===== config.mk =====
export PLATFORM = asap7
export DESIGN_NAME = mem_arbiter
export DESIGN_NICKNAME = d
export VERILOG_FILES = /design/src/rtl/mem_arbiter_pkg.sv /design/src/rtl/addr_check.sv /design/src/rtl/mem_arbiter.sv
export SDC_FILE = /design/constraint.sdc
export NUM_CORES = 1
export LEC_CHECK = 0
export ABC_AREA = 0
export BUFFER_PORTS_ARGS = -buffer_cell BUFx2_ASAP7_75t_R
export CAP_MARGIN = 0
export CORE_MARGIN = 1
export CORE_UTILIZATION = 45
export CORNER = TC
export CTS_BUF_LIST = BUFx8_ASAP7_75t_R
export CTS_CLUSTER_DIAMETER = 30
export DETAILED_ROUTE_END_ITERATION = 8
export PLACE_DENSITY_LB_ADDON = 0.3
export SLEW_MARGIN = 10
export SYNTH_ARGS = -nofsm -noshare
export SYNTH_HDL_FRONTEND = slang
export SYNTH_SLANG_ARGS = --single-unit

===== constraint.sdc =====
# times in ps, capacitances in fF
create_clock -name clk -period 260 [get_ports clk]
set_input_delay 39 -clock clk [delete_from_list [all_inputs] [get_ports clk]]
set_output_delay 39 -clock clk [all_outputs]
set_load 2 [all_outputs]

===== src/rtl/mem_arbiter_pkg.sv =====
// Shared types and constants for the instruction/data arbiter on the common memory port.
package mem_arbiter_pkg;

   typedef enum logic {
      FETCH_IDLE = 1'b0,
      FETCH_HELD = 1'b1
   } fetch_state_t;

   // Size codes as they appear in funct3[1:0] of loads/stores.
   localparam logic [2:0] BYTE = 3'b000;
   localparam logic [2:0] HALF = 3'b001;
   localparam logic [2:0] WORD = 3'b010;

   localparam logic [2:0] FETCH_FUNCT3 = WORD;

endpackage


===== src/rtl/addr_check.sv =====
// Combinational word-index extraction plus alignment and range check for a data access.
module addr_check
   import mem_arbiter_pkg::*;
#(
   parameter int unsigned WORD_AW = 6
)(
   input  logic [31:0]        addr,
   input  logic [1:0]         size,
   output logic [WORD_AW-1:0] word,
   output logic               misaligned,
   output logic               out_of_range
);

   assign word         = addr[WORD_AW+1:2];
   assign out_of_range = |addr[31:WORD_AW+2];

   always_comb begin
      misaligned = 1'b0;
      case (size)
         BYTE[1:0]: misaligned = 1'b0;
         HALF[1:0]: misaligned = addr[0];
         WORD[1:0]: misaligned = |addr[1:0];
         default:   misaligned = 1'b0;
      endcase
   end

endmodule


===== src/rtl/mem_arbiter.sv =====
// Arbitrates one combinational-read memory port between instruction fetch and MEM-stage
// data accesses; data always wins, and a held fetch word frees the port during pipeline stalls.
module mem_arbiter
   import mem_arbiter_pkg::*;
#(
   parameter int unsigned WORD_AW = 6,
   parameter int unsigned CNT_W   = 16
)(
   input  logic               clk,
   input  logic               rst,
   input  logic               if_req,
   input  logic [31:0]        if_addr,
   input  logic               if_hold,
   output logic               if_valid,
   output logic [31:0]        if_instr,
   input  logic               dm_read,
   input  logic               dm_write,
   input  logic [2:0]         dm_funct3,
   input  logic [31:0]        dm_addr,
   input  logic [31:0]        dm_wdata,
   output logic [31:0]        dm_rdata,
   output logic               dm_fault,
   output logic               stall_if,
   output logic               mem_read,
   output logic               mem_write,
   output logic [2:0]         mem_funct3,
   output logic [WORD_AW-1:0] mem_addr,
   output logic [31:0]        mem_wdata,
   input  logic [31:0]        mem_rdata,
   output logic [CNT_W-1:0]   conflict_cnt
);

   fetch_state_t       state;
   logic [31:0]        hold_word;
   logic [31:0]        hold_addr;
   logic [WORD_AW-1:0] last_addr;

   logic [WORD_AW-1:0] dm_word;
   logic [WORD_AW-1:0] if_word;
   logic               dm_misaligned;
   logic               dm_oor;
   logic               dm_req;
   logic               fault;
   logic               fetch_grant;
   logic               held_match;
   logic               coherence_hit;

   addr_check #(.WORD_AW(WORD_AW)) u_dm_check (
      .addr         (dm_addr),
      .size         (dm_funct3[1:0]),
      .word         (dm_word),
      .misaligned   (dm_misaligned),
      .out_of_range (dm_oor)
   );

   assign if_word = if_addr[WORD_AW+1:2];
   assign dm_req  = dm_read | dm_write;
   // A simultaneous load+store is treated as a fault: the store wins the port but is suppressed.
   assign fault   = dm_req & (dm_misaligned | dm_oor | (dm_read & dm_write));

   assign fetch_grant   = ~rst & ~dm_req & if_req & (state == FETCH_IDLE);
   assign held_match    = (state == FETCH_HELD) & (if_addr == hold_addr);
   assign coherence_hit = (state == FETCH_HELD) & mem_write & (dm_word == hold_addr[WORD_AW+1:2]);

   assign mem_write  = ~rst & dm_write & ~fault;
   assign mem_read   = ~rst & ((dm_read & ~fault) | fetch_grant);
   assign mem_funct3 = dm_req ? dm_funct3 : FETCH_FUNCT3;
   assign mem_wdata  = dm_wdata;
   assign mem_addr   = dm_req ? dm_word : (fetch_grant ? if_word : last_addr);

   assign dm_rdata = mem_rdata;
   assign dm_fault = ~rst & fault;
   assign stall_if = ~rst & dm_req & if_req & (state == FETCH_IDLE);

   // A held word is only presented while the fetch address still matches and no store is overwriting it.
   assign if_valid = fetch_grant | (~rst & held_match & ~coherence_hit);
   assign if_instr = (state == FETCH_HELD) ? hold_word : mem_rdata;

   always_ff @(posedge clk) begin
      if (rst) begin
         state        <= FETCH_IDLE;
         hold_word    <= '0;
         hold_addr    <= '0;
         last_addr    <= '0;
         conflict_cnt <= '0;
      end else begin
         if (dm_req | fetch_grant) begin
            last_addr <= mem_addr;
         end
         if (stall_if && (conflict_cnt != '1)) begin
            conflict_cnt <= conflict_cnt + CNT_W'(1);
         end
         case (state)
            FETCH_IDLE: begin
               if (fetch_grant && if_hold) begin
                  hold_word <= mem_rdata;
                  hold_addr <= if_addr;
                  state     <= FETCH_HELD;
               end
            end
            FETCH_HELD: begin
               if (!if_hold || (if_addr != hold_addr) || coherence_hit) begin
                  state <= FETCH_IDLE;
               end
            end
            default: state <= FETCH_IDLE;
         endcase
      end
   end

endmodule

==> flow_summary.toml, run 1 <==
[status]
outcome = "complete, but fails checks"
violations = "setup timing"

[placement]
place.gp.congestion = 0.568
dp_hpwl_mm = 1.31
port_buffers = 198
dp_slack_ps = -50.8
placedCellCount = 847

[synth]
netlist_area_um2 = 72.8
syn_avg_cell_area_um2 = 0.125
synthDistinctLibCells = 30
synth-seq-area-share = 0.348
synth_ff_type = "DFFHQNx1"
ys_async_sr_fraction = 0
synth.top_cell.area_share = 0.348
yosys-top-cells-area = "DFFHQNx1 (35%), OA211x2 (14%), NAND2x1 (14%)"
syn_inst = 581
yosysTopAreaCell = "DFFHQNx1"
syn-num-nets = 718
ys_ff_latch = 87
yosys_warnings = 1

[route]
drtIter0Drc = 100
firstDrtPassIters = 4
via_per_inst = 6.90
drc_errors = 0
ant_nets = 0
post_drt_wl_per_cell_um = 2.01
wl_mm = 1.77
routed-via-count = 6058

[finish]
drive_gt1_frac = 0.660
seq_area_um2 = 25.4
multiInputGateArea_um2 = 40.9
diodes = 0
final_nets = 918
area_growth_syn_to_layout_pct = 37.2
fillers = 784
final_cells = 878

[critical_path]
critical_path_class = "register to primary output"
startpoint_type = "register"
worstPathRequired_ps = 221
crit_path_max_fanout = 2
cp_slowest_cell = "DFFHQNx1"
cp_data_arrival_time_ps = 323
cp-end-kind = "primary output"
worst_path_largest_cell_delay_ps = 58
crit_chain = "XNOR2x2 > OR4x1 > OR4x1 > OR4x1 > OA211x2 > BUFx6f"
path_common_cell = "OR4x1"

[cts]
cts_root_buffer = "BUFx8"
insertion_delay_ps = 56
hold_buffers = 0
clockBufferDepth = 2
cts_tree = "built"
path_clk_slew_ps = 19
cts_sinks = 87
numCtsBuffers = 9
htreeDepth = 3

[die]
fp.dieArea_um2 = 217
start_util = 0.462
dieWidth_um = 14.7
dieHeight_um = 14.7
core_um2 = 158
boundaryPins = 263
fp-row-count = 46

[timing]
period_needed_ps = 362
clock_skew_ps = 3.05
fin_crit_sh = 1.39
fin_ws_ps = -102
fin_tns_setup_ps = -1591
fmax_mhz = 2760
fin_hold_ws_ps = 16.0
setup_violations = 57
hold_viol = 0
rsz0062_at_grt = "true"
worst_pin_slew_ps = 129
slew_headroom = 0.597
drv_slew = 0

[grt]
grt_usage = 0.0958
gr-total-overflow = 0
grt_first_pass_wirelength_mm = 2.68
grt_pass1_vias = 5894
grt_max_degree = 87

[power_and_ir_drop]
p_leak_nw = 110
peakVddDrop_mv = 3.78
total_power_mw = 0.887
power_density_mw_per_mm2 = 8880

[flow_run]
cap_violations = 0

[worst_hold_path]
min_path_type = "primary input to register"
critical path, delay by kind of cell (launching register included):
kind / cells / cell delay, ps
AND/OR/NAND/NOR: 3 / 112
buffers and inverters: 1 / 20
flip-flops: 1 / 58
XOR/XNOR: 1 / 38
AO/OA/AOI/OAI: 1 / 40
layout by cell type (no fill, tap or decap), types with 2 or more instances in the layout:
| cell type | netlist | routed |
|---|---|---|
| OA211x2 | 88 | 88 |
| DFFHQNx1 | 87 | 87 |
| XNOR2x2 | 9 | 9 |
| BUFx8 | 0 | 9 |
| NAND2x2 | 0 | 30 |
| INVx4 | 0 | 3 |
| BUFx6f | 1 | 49 |
| BUFx2 | 97 | 152 |
| XOR2x2 | 18 | 18 |
| OA22x2 | 3 | 3 |
| AND2x2 | 14 | 14 |
| NAND2x1 | 117 | 87 |
| OAI21x1 | 10 | 10 |
| INVx1 | 25 | 24 |
| AOI211x1 | 2 | 2 |
| AND3x1 | 7 | 6 |
| NOR2x1 | 5 | 5 |
| OR2x2 | 14 | 14 |
| BUFx12f | 0 | 7 |
| OR5x1 | 3 | 3 |
| AND4x1 | 7 | 7 |
| OR4x1 | 12 | 12 |
| NOR3x1 | 2 | 2 |
| AND5x1 | 2 | 2 |
| OR3x1 | 11 | 11 |
| BUFx3 | 0 | 77 |
| OA21x2 | 35 | 35 |
| AO21x1 | 4 | 4 |
| AOI22x1 | 2 | 2 |
| INVx2 | 1 | 3 |
power by group:
part | switching (mW) | internal [mW] | leakage [nW] | total (mW)
Combinational | 0.0760 | 0.110 | 88.2 | 0.186
Sequential | 0.00835 | 0.408 | 19.2 | 0.416
Clock | 0.153 | 0.131 | 2.84 | 0.284
Total | 0.238 | 0.649 | 110 | 0.887
metal layers:
metal	wire, um	part of all wire	GRT usage	up-vias
M4	160	0.091	0.0409	203
M6	3	0.0017	0.00300	0
M1	-	-	-	2344
M3	861	0.49	0.190	377
M5	168	0.095	0.0537	12
M7	0	0	0	-
M2	572	0.32	0.184	3122
cell families (layout without fill, tap and decap cells):
logic type / count (synthesis) / in the layout / share of synthesized area
AO/OA/AOI/OAI: 148 / 148 / 0.235
XOR/XNOR: 27 / 27 / 0.0595
buffers and inverters: 124 / 329 / 0.115
flip-flops: 87 / 87 / 0.348
AND/OR/NAND/NOR: 195 / 195 / 0.243
cells in the mapped netlist, types with 2 or more instances:
library cell and number:
AND2x2 14, AND3x1 7, AND4x1 7, AND5x1 2, AO21x1 4, AOI211x1 2, AOI22x1 2, BUFx2 97
DFFHQNx1 87, INVx1 25, NAND2x1 117, NOR2x1 5, NOR3x1 2, OA211x2 88, OA21x2 35, OA22x2 3
OAI21x1 10, OR2x2 14, OR3x1 11, OR4x1 12, OR5x1 3, XNOR2x2 9, XOR2x2 18
sequential cells by signal, indices dropped and copies added (netlist names):
signal / cells
hold_addr: 32
hold_word: 32
conflict_cnt: 16
last_addr: 6
state: 1
timing repair:
action	4_1_cts	5_1_grt
gates cloned	6	2
setup buffers	5	6
endpoints found under the setup margin	54	73
gates resized for setup	108	41
pin swaps	38	27
metrics by stage:
stage / util / area (um2)
detailed placement: 0.572 / 90.1
CTS: 0.617 / 97.3
global route: 0.634 / 99.9
finish: 0.634 / 99.9
global placement: 0.572 / 90.1
floorplan: - / 72.9
final timing paths:
| kind | cells past startpoint | start | endpoint | slack, ps |
|---|---|---|---|---|
| worst max-delay path | 6 | hold_addr[2] | if_valid | -102 |
| worst min-delay path | 2 | if_addr[12] | hold_addr[12] | 16 |
| worst max register to register | 8 | state | conflict_cnt[0] | -24 |
| worst min register to register | 1 | conflict_cnt[15] | conflict_cnt[15] | 57 |
final cells by class:
cell class                 count  share of cell area
tap                           92              0.0269
multi-input combinational    370               0.410
inverter                      26              0.0118
clock inverter                 7             0.00598
timing repair buffer         287               0.276
sequential                    87               0.254
clock buffer                   9              0.0158
Note: power is estimated with default switching activity, not from simulation.
==> inputs of run 2 (changes only) <==
- CORE_ASPECT_RATIO: not set -> 1.25
==> flow_summary.toml, run 2 (synthesis results as in run 1) <==
[flow_run]
cap_violations = 0

[power_and_ir_drop]
clkPwrFrac = 0.320
power_density_mw_per_mm2 = 8770
internal_power_mw = 0.660
p_seq_frac = 0.468
netSwitchingFraction = 0.259
p_sw_mw = 0.230
comb_power_share = 0.212
p_leak_nw = 114
peakVddDrop_mv = 2.95

[finish]
fillers = 778
fin_area_um2 = 102
reg.largest.list = "hold_addr (32), hold_word (32), conflict_cnt (16)"
layout_commonest_cell = "BUFx2"
area_growth_syn_to_layout_pct = 39.5
layout_common_cells = "BUFx2 (150), OA211x2 (88), DFFHQNx1 (87), NAND2x1 (86), BUFx3 (75)"
diodes = 0
drive_gt1_frac = 0.662
final_nets = 923

[grt]
grt_usage = 0.0995
grt_first_pass_wirelength_mm = 2.80
grt_max_degree = 87
gr-total-overflow = 0
grt_pass1_vias = 6081

[die]
fp-row-count = 52
dieHeight_um = 16.2
dieWidth_um = 13.4
core_um2 = 159
boundaryPins = 263
fp.dieArea_um2 = 217
start_util = 0.457

[route]
via_per_inst = 6.66
post_drt_wl_per_cell_um = 2.00
drc_errors = 0
ant_nets = 0
wl_mm = 1.79
wl_m2_um = 588
dr_wl_m3_um = 884
drtIter0Drc = 47
firstDrtPassIters = 4
wl_m4_um = 156
routed-via-count = 5962

[critical_path]
startpoint_type = "register"
cp_data_arrival_time_ps = 327
crit_path_max_fanout = 2
reg2reg_slack_ps = -21
worstPathRequired_ps = 221
cp-end-kind = "primary output"
critical_path_class = "register to primary output"

[timing]
clock_skew_ps = 3.62
slew_headroom = 0.559
worst_pin_slew_ps = 141
period_needed_ps = 366
fin_ws_ps = -106
rsz0062_at_grt = "true"
setup_violations = 56
fmax_mhz = 2730
fin_hold_ws_ps = 16.8
fin_crit_sh = 1.41
drv_slew = 0
hold_viol = 0

[cts]
path_clk_slew_ps = 19
insertion_delay_ps = 55
cts_tree = "built"
hold_buffers = 0
htreeDepth = 3
cts_root_buffer = "BUFx8"
numCtsBuffers = 9
clockBufferDepth = 2
cts_sinks = 87

[worst_hold_path]
min_path_type = "primary input to register"

[placement]
place.gp.congestion = 0.586
placed_area_um2 = 90.3
dp_hpwl_mm = 1.34
port_buffers = 198

[status]
violations = "setup timing"
outcome = "complete, but fails checks"
[run 2: final cells by class]
type                    instances  area (um2)  share of cell area
clock buffers                  10        1.75              0.0172
clock inverters                 6       0.437             0.00431
inverters                      26        1.18              0.0116
multi-input cells             370        40.9               0.402
flip-flops and latches         87        25.4               0.250
well taps                     104        3.03              0.0299
repair buffers                292        28.9               0.285
[run 2: metrics by stage]
stage                     setup TNS (ps)  setup WS (ps)  total power, mW  utilization  instances
after floorplan                     -361          -33.9            0.537            -        581
after global placement              -309          -53.2            0.592        0.567        859
after detailed placement            -349          -54.3            0.594        0.567        859
after CTS                          -1782           -107            0.884        0.620        895
after global routing               -2599           -114            0.912        0.638        895
final                              -2079           -106            0.890        0.638        895
[run 2: routing by layer]
layer / up-vias / part of all wire / GRT usage
M1: 2354 / - / -
M2: 3027 / 0.33 / 0.191
M3: 365 / 0.49 / 0.203
M4: 196 / 0.087 / 0.0344
M5: 20 / 0.088 / 0.0567
M6: 0 / 0.0039 / 0.00384
M7: - / 0 / 0
[run 2: power groups by stage]
stage / clock network [mW] / registers [mW] / logic (mW)
after floorplan: 0 / 0.430 / 0.106
after global placement: 0 / 0.430 / 0.162
after detailed placement: 0 / 0.430 / 0.164
after CTS: 0.287 / 0.417 / 0.180
after global routing: 0.300 / 0.417 / 0.195
final: 0.285 / 0.417 / 0.188
[run 2: critical path, stage by stage, from the launching register on]
cell      delay (ps)
DFFHQNx1          59
XNOR2x2           39
OR4x1             37
OR4x1             34
OR4x1             40
OA211x2           42
BUFx6f            20
[run 2: path summary, 6_finish.rpt]
kind                                       start                to  cells after the start
worst max-delay path                hold_addr[4]          if_valid                      6
worst min-delay path                  if_addr[8]      hold_addr[8]                      2
worst max register to register             state  conflict_cnt[13]                      9
worst min register to register  conflict_cnt[15]  conflict_cnt[15]                      1
[run 2: repair_timing]
item	CTS	global route
endpoints found under the setup margin	55	59
setup buffers	12	5
cloned	9	1
resized for setup	114	61
pin swaps	38	34
==> inputs of run 3 (changes only) <==
- clock period: 260 -> 320 ps (I/O delays scaled with it)
==> flow_summary.toml, run 3 (synthesis results as in run 1) <==
[finish]
reg.largest.list = "hold_addr (32), hold_word (32), conflict_cnt (16)"
layout_commonest_cell = "BUFx2"
area_growth_syn_to_layout_pct = 22.1
final_nets = 855
final_cells = 827
drive_gt1_frac = 0.588
diodes = 0
seq_area_um2 = 25.4
fillers = 865
layout_common_cells = "BUFx2 (191), NAND2x1 (115), OA211x2 (88), DFFHQNx1 (87), OA21x2 (35)"
multiInputGateArea_um2 = 39.2

[route]
via_per_inst = 6.88
ant_nets = 0
wl_m2_um = 560
drtIter0Drc = 109
wl_mm = 1.63
wl_m4_um = 124
drc_errors = 0
dr_wl_m3_um = 806
post_drt_wl_per_cell_um = 1.97
firstDrtPassIters = 3
routed-via-count = 5690

[power_and_ir_drop]
peakVddDrop_mv = 2.40
p_leak_nw = 85.3
power_density_mw_per_mm2 = 7670

[timing]
period_needed_ps = 368
slew_headroom = 0.554
clock_skew_ps = 2.94
drv_slew = 0
rsz0062_at_grt = "true"
setup_violations = 16
fmax_mhz = 2720
hold_viol = 0
fin_tns_setup_ps = -86.8
fin_ws_ps = -48.0
fin_hold_ws_ps = 18.8
fin_crit_sh = 1.15
worst_pin_slew_ps = 143

[status]
outcome = "complete, but fails checks"
violations = "setup timing"

[placement]
dp_hpwl_mm = 1.22
port_buffers = 198
placedCellCount = 804
place.gp.congestion = 0.555

[critical_path]
startpoint_type = "register"
crit_path_max_fanout = 2
worstPathRequired_ps = 272
critical_path_class = "register to primary output"
reg2reg_slack_ps = 23
cp_data_arrival_time_ps = 320
worst-r2r-cell-count = 8
cp-end-kind = "primary output"

[cts]
cts_sinks = 87
numCtsBuffers = 9
cts_tree = "built"
cts_root_buffer = "BUFx8"
hold_buffers = 0
insertion_delay_ps = 55
path_clk_slew_ps = 18
clockBufferDepth = 2
htreeDepth = 3

[die]
start_util = 0.457
dieHeight_um = 16.2
dieWidth_um = 13.4
boundaryPins = 263
core_um2 = 159
fp-row-count = 52
fp.dieArea_um2 = 217

[worst_hold_path]
min_path_type = "primary input to register"
holdPathStages = 2

[grt]
grt_first_pass_wirelength_mm = 2.53
grt_pass1_vias = 5577
gr-total-overflow = 0
grt_max_degree = 90
grt_usage = 0.0889

[flow_run]
cap_violations = 0
-- run 3: area by class of cell --
type                    count  share of cell area
multi-input cells         370               0.441
flip-flops and latches     87               0.286
repair buffers            224               0.204
well taps                 104              0.0341
clock buffers               9              0.0177
inverters                  26              0.0133
clock inverters             7             0.00443
-- run 3: worst paths after layout --
kind,endpoint,from
setup / recovery,if_valid,hold_addr[2]
hold / removal,conflict_cnt[15],rst
setup reg to reg,conflict_cnt[2],state
hold reg to reg,conflict_cnt[15],conflict_cnt[15]
-- run 3: stage by stage --
stage | setup slack [ps] | area [um2] | power (mW) | util
detailed placement | -3.86 | 85.4 | 0.475 | 0.536
finish | -48.0 | 88.9 | 0.682 | 0.558
global placement | -2.19 | 85.4 | 0.474 | 0.536
floorplan | 12.6 | 72.8 | 0.436 | -
CTS | -46.3 | 88.4 | 0.684 | 0.555
global route | -55.8 | 88.9 | 0.700 | 0.558
-- run 3: repair_timing --
item,4_1_cts,5_1_grt
setup buffers,5,1
setup endpoints to repair,7,35
cloned,1,1
gates resized for setup,18,3
pin swaps,8,2
-- run 3: critical path, stage by stage, from the launching register on --
cell      delay, ps
DFFHQNx1         58
XNOR2x2          39
OR4x1            37
OR4x1            34
OR4x1            38
OA211x2          40
BUFx6f           20
-- run 3: power by group --
part | leakage, nW | total, mW | internal, mW | switching [mW]
Clock | 2.48 | 0.214 | 0.101 | 0.113
Combinational | 63.7 | 0.129 | 0.0724 | 0.0570
Sequential | 19.2 | 0.338 | 0.332 | 0.00609
-- run 3: per-layer routing --
metal / up-vias / global-route usage / part of all wire
M1: 2218 / - / -
M2: 2920 / 0.174 / 0.34
M3: 342 / 0.181 / 0.49
M4: 192 / 0.0320 / 0.076
M5: 18 / 0.0460 / 0.084
M6: 0 / 0.00296 / 0.0024
M7: - / 0 / 0
